File: src/rtl/subband_synth_combiner.sv
// Synthesis combiner: per-channel gain and sum of one filterbank frame into an sfix13_En12 sample,
// using a single serial MAC stepped across the channels, with a valid/ready output port.
module subband_synth_combiner #(
  parameter int NUM_CH = 16,
  parameter int IN_W   = 33,
  parameter int GAIN_W = 16,
  parameter int OUT_W  = 13,
  parameter int ACC_W  = 53
) (
  input  logic                         clock,
  input  logic                         reset,
  input  logic [NUM_CH-1:0][IN_W-1:0]  ch_in,
  input  logic                         in_valid,
  output logic                         in_ready,
  input  logic                         gain_we,
  input  logic [3:0]                   gain_addr,
  input  logic [GAIN_W-1:0]            gain_data,
  output logic                         gain_err,
  output logic [OUT_W-1:0]             out_data,
  output logic                         out_sat,
  output logic                         out_valid,
  input  logic                         out_ready,
  output logic [7:0]                   drop_cnt
);

  localparam int CH_W      = $clog2(NUM_CH);
  localparam int PROD_W    = IN_W + GAIN_W;
  localparam int PROD_FRAC = (IN_W - 1) + (GAIN_W - 2);
  localparam int FRAC_DROP = PROD_FRAC - (OUT_W - 1);
  localparam int R_W       = ACC_W - FRAC_DROP;
  localparam logic [CH_W-1:0]        LAST_CH  = CH_W'(NUM_CH - 1);
  localparam logic [GAIN_W-1:0]      UNITY    = GAIN_W'(1 << (GAIN_W - 2));
  localparam logic signed [R_W-1:0]  OUT_MAX  = R_W'((2 ** (OUT_W - 1)) - 1);
  localparam logic signed [R_W-1:0]  OUT_MIN  = R_W'(-(2 ** (OUT_W - 1)));

  typedef enum logic [1:0] {IDLE, ACCUM, ROUND, HOLD} state_t;

  state_t state, state_nxt;

  logic signed [IN_W-1:0]   frame [NUM_CH];
  logic signed [GAIN_W-1:0] gain  [NUM_CH];
  logic signed [ACC_W-1:0]  acc;
  logic [CH_W-1:0]          ch;
  logic signed [IN_W-1:0]   x_sel;
  logic signed [GAIN_W-1:0] g_sel;
  logic signed [PROD_W-1:0] prod;
  logic                     addr_ok;
  logic [OUT_W:0]           rounded;

  // Round half up from the product's En46 grid down to En12.
  function automatic logic signed [R_W-1:0] round_half_up(input logic signed [ACC_W-1:0] a);
    logic signed [ACC_W-1:0] biased;
    biased = a + (ACC_W'(1) << (FRAC_DROP - 1));
    return R_W'(biased >>> FRAC_DROP);
  endfunction

  // Clamp to the output range; MSB of the result flags that clamping happened.
  function automatic logic [OUT_W:0] saturate(input logic signed [R_W-1:0] r);
    if (r > OUT_MAX)
      return {1'b1, OUT_MAX[OUT_W-1:0]};
    else if (r < OUT_MIN)
      return {1'b1, OUT_MIN[OUT_W-1:0]};
    else
      return {1'b0, r[OUT_W-1:0]};
  endfunction

  assign in_ready = (state == IDLE);
  assign addr_ok  = (32'(gain_addr) < 32'(NUM_CH));
  assign x_sel    = frame[ch];
  assign g_sel    = gain[ch];
  assign prod     = x_sel * g_sel;
  assign rounded  = saturate(round_half_up(acc));

  always_ff @(posedge clock) begin
    if (!reset)
      state <= IDLE;
    else
      state <= state_nxt;
  end

  always_comb begin
    state_nxt = state;
    case (state)
      IDLE:    if (in_valid) state_nxt = ACCUM;
      ACCUM:   if (ch == LAST_CH) state_nxt = ROUND;
      ROUND:   state_nxt = HOLD;
      HOLD:    if (out_valid && out_ready) state_nxt = IDLE;
      default: state_nxt = IDLE;
    endcase
  end

  // Frame capture: loaded only on an accepted frame, so no reset is needed.
  always_ff @(posedge clock) begin
    if (state == IDLE && in_valid) begin
      for (int i = 0; i < NUM_CH; i++)
        frame[i] <= ch_in[i];
    end
  end

  always_ff @(posedge clock) begin
    if (!reset) begin
      acc       <= '0;
      ch        <= '0;
      out_valid <= 1'b0;
      out_data  <= '0;
      out_sat   <= 1'b0;
      gain_err  <= 1'b0;
      drop_cnt  <= '0;
      for (int i = 0; i < NUM_CH; i++)
        gain[i] <= UNITY;
    end else begin
      gain_err <= 1'b0;
      if (gain_we) begin
        if (state == IDLE && addr_ok)
          gain[gain_addr] <= gain_data;
        else
          gain_err <= 1'b1;
      end

      if (in_valid && state != IDLE && drop_cnt != 8'hFF)
        drop_cnt <= drop_cnt + 8'd1;

      case (state)
        IDLE: begin
          if (in_valid) begin
            acc <= '0;
            ch  <= '0;
          end
        end
        // ACCUM -> ROUND: one channel product per clock, sign-extended into the accumulator.
        ACCUM: begin
          acc <= acc + {{(ACC_W - PROD_W){prod[PROD_W-1]}}, prod};
          ch  <= ch + CH_W'(1);
        end
        // ROUND -> HOLD: result registered and held until accepted.
        ROUND: begin
          out_sat   <= rounded[OUT_W];
          out_data  <= rounded[OUT_W-1:0];
          out_valid <= 1'b1;
        end
        HOLD: begin
          if (out_ready)
            out_valid <= 1'b0;
        end
        default: ;
      endcase
    end
  end

endmodule

File: config.mk
export PLATFORM = ihp-sg13g2
export DESIGN_NAME = subband_synth_combiner
export DESIGN_NICKNAME = d
export VERILOG_FILES = /design/src/rtl/subband_synth_combiner.sv
export SDC_FILE = /design/constraint.sdc
export NUM_CORES = 2
export LEC_CHECK = 0
export BUFFER_PORTS_ARGS = -buffer_cell sg13g2_buf_1
export CAP_MARGIN = 20
export CORE_MARGIN = 35
export CORE_UTILIZATION = 30
export DETAILED_ROUTE_END_ITERATION = 12
export GPL_TIMING_DRIVEN = 1
export SYNTH_ARGS = -nofsm -noshare
export SYNTH_HDL_FRONTEND = slang
export SYNTH_SLANG_ARGS = --single-unit
File: constraint.sdc
create_clock -name clock -period 7.65 [get_ports clock]
set_input_delay 0.765 -clock clock [delete_from_list [all_inputs] [get_ports clock]]
set_output_delay 0.765 -clock clock [all_outputs]
set_load 0.05 [all_outputs]
==> flow_summary.yaml <==
worst_setup_path:
  cp_common_cell: "buf_1"
  path_depth: 72
  r2r-end: "acc[37]$_SDFFE_PN0P_"
  crit_arrival_ns: 8.19
  reg2reg_depth: 72
  path_delay_family: "compound AO/OA/AOI/OAI gates"
  cp-start-kind: "flip-flop"
  path_class: "reg2reg"
  path_buf_inv: 34
  cp-end-kind: "flip-flop"
  path_max_fanout: 8
  cp-endpoint: "acc[37]$_SDFFE_PN0P_"
  required_ns: 7.92
  ff2ff_setup_slack_ns: -0.27
  slowest_delay_ns: 0.25
  cp_slowest_cell: "mux4_1"
final_layout:
  fillers: 28385
  nets: 12195
  fin_util_pct: 36.2
  multi_input_area_um2: 78800
  layout-drive-gt1-share_pct: 6.15
  regArea_um2: 42700
  area_growth_pct: 19.3
floorplan:
  pin_count: 578
  core_area_um2: 442000
  die_area_um2: 545000
  initial_utilization_pct: 30.3
  fp.dieH_um: 738
  nWellTaps: 0
  die_w_um: 738
  rows: 175
global_routing:
  grt-ovfl-total: 0
  grt_pass1_vias: 68359
  grt_pass1_wl_um: 523000
  grt_usage_pct: 8.35
  grt_max_degree: 17
  antenna_found_initial: 12
timing:
  setup_viol: 7
  maxSlewHeadroom_pct: 69.3
  worst_slack_ns: -0.266
  worst_pin_slew_ns: 0.769
  max_freq_ghz: 0.126
  final_max_slew_viol_count: 0
  drv_fanout: 1
  post-route-min-period_ns: 7.92
  rsz0062_at_grt: "true"
  hold_violations: 0
  fin_skew_ns: 0.0767
  finalCritPeriodShare_pct: 103
pwr:
  p_sw_mw: 3.30
  p_per_area_nw_per_um2: 86.9
  comb_power_share_pct: 22.4
  swShare_pct: 23.8
  p_leak_nw: 18500
  seqPwrFrac_pct: 49.6
  ir_worst_vdd_mv: 3.83
  pwr-share-clk_pct: 28.0
  p_int_mw: 10.6
detailed_routing:
  firstDrtPassIters: 5
  drt_iter0_drc: 4305
  drc: 0
  wl_um: 368000
  vias_per_cell: 5.97
  ant_nets: 0
  num_vias: 69539
  avgRoutedWirePerCell_um: 31.6
yosys:
  ys_warn_count: 1
  synth-seq-cells: 871
  synth_area_leaders: "dfrbpq_1, mux2_1, xnor2_1"
  synth_area_um2: 134000
  synth.distinct_cells: 41
  ys_seq_area_share_pct: 31.9
  syn_area_per_cell_um2: 15.0
  synth_common_cells: "nand2_1, dfrbpq_1, o21ai_1, xnor2_1, buf_1"
  yosysMostFrequentCell: "nand2_1"
  synth_top_area_cell: "dfrbpq_1"
  syn_inst: 8905
  synth_ff_type: "dfrbpq_1"
  synth_top_area_share_pct: 31.9
cts:
  htreeDepth: 4
  cts_tree: "done"
  root_buffer: "buf_16"
  clk_pin_slew_ns: 0.03
  numCtsBuffers: 127
  clock-sinks: 871
  cts_hold_buf: 0
  cts.path.max_buffers: 3
  insertion_delay_ns: 0.42
worst_hold_path:
  hold_class: "reg2reg"
  hold_path_depth: 2
placed_design:
  routabilityCongestion: 0.617
  dp_hpwl_um: 312000
  portBuffers: 577
  pre_cts_ws_ns: -0.316
run_status:
  violations: "fanout limit, setup timing"
  outcome: "complete, but fails checks"
job:
  maxCapViolations: 0
-- per-layer routing --
layer	wire length (um)	track usage, %	vias up
Metal1	-	-	35787
Metal2	172000	18.5	31583
Metal3	176000	14.7	2112
Metal4	19200	0.429	57
Metal5	325	0	-
-- cells by family (layout without fill, tap and decap cells) --
family          count (synthesis)  in the layout  share of synthesized area, %
flops                         871            871                          31.9
xor+xnor                     1031           1031                          11.2
compound gates               1789           1789                          13.5
mux                           851            851                          15.1
simple gates                 3002           3002                          18.8
buf+inv                      1360           3232                          9.60
other cells                     1            876                       0.00542
-- cells in the final DEF, fill, tap and decap left out, types with 389 or more instances in the layout --
cell	synthesis	final
nor2_1	600	589
nand2_1	1119	1106
o21ai_1	784	784
dfrbpq_1	871	868
tiehi	1	871
nand3_1	389	389
a21oi_1	473	436
mux2_1	613	610
xnor2_1	760	760
buf_1	752	2462
-- stage by stage --
step	cell area (um2)	cells	setup TNS (ns)	power [mW]	hold WS, ns
final	160000	11652	-1.36	13.9	0.286
after global routing	160000	11652	-6.59	14.4	0.221
after CTS	158000	11533	0	13.8	0.286
after detailed placement	150000	11239	-1.41	9.87	0.279
after global placement	150000	11239	-1.03	9.82	0.275
after floorplan	140000	9775	0	8.91	0.266
-- how the worst min path moves through the flow --
stage | from | endpoint | slack (ns)
final | gain[1][8]$_SDFFCE_PN0P_ | gain[1][8]$_SDFFCE_PN0P_ | 0.29
after global routing | ch_in[237] | frame[7][6]$_DFFE_PP_ | 0.22
after detailed placement | gain[5][1]$_SDFFCE_PN0P_ | gain[5][1]$_SDFFCE_PN0P_ | 0.28
after CTS | gain[5][1]$_SDFFCE_PN0P_ | gain[5][1]$_SDFFCE_PN0P_ | 0.29
after global placement | gain[2][15]$_SDFFCE_PN0P_ | gain[2][15]$_SDFFCE_PN0P_ | 0.27
after floorplan | gain[4][0]$_SDFFCE_PN0P_ | gain[4][0]$_SDFFCE_PN0P_ | 0.27
-- layout make-up --
type | instances | area share, %
Sequential cell | 871 | 26.7
Clock inverter | 5 | 0.0216
Tie cell | 871 | 3.96
Antenna cell | 5 | 0.0170
Timing Repair Buffer | 2913 | 15.6
Inverter | 185 | 0.636
Multi-Input combinational cell | 6673 | 49.3
Clock buffer | 129 | 3.66
-- state kept, by name, indices dropped and copies added (netlist names), named ones only --
register / cells
ch: 4
drop_cnt: 8
acc: 53
gain_err: 1
frame: 528
out_valid: 1
out_data: 13
out_sat: 1
gain: 256
state: 2
-- worst reg2reg max path, delay by kind of cell (launching register included) --
family | cells | stage delay, ns
AOI/OAI and AO/OA | 23 | 2.88
xor gates and xnor gates | 6 | 0.85
buffers and inverters | 34 | 2.71
muxes | 2 | 0.48
and+or+nand+nor | 7 | 0.63
DFF | 1 | 0.23
-- power groups by stage --
stage	Combinational, mW	Sequential, mW	Clock [mW]
2_1_floorplan	2.12	6.80	0
3_3_place_gp	2.90	6.92	0
3_5_place_dp	2.94	6.93	0
4_1_cts	3.01	6.88	3.90
5_1_grt	3.40	6.92	4.07
6_report	3.11	6.88	3.88
-- timing repair --
item / 4_1_cts / 5_1_grt
setup buffers: 161 / 142
cloned: 0 / 0
pin swaps: 176 / 225
resized for setup: 92 / 151
setup endpoints to repair: 7 / 13
Power figures use the tool's default switching activity.
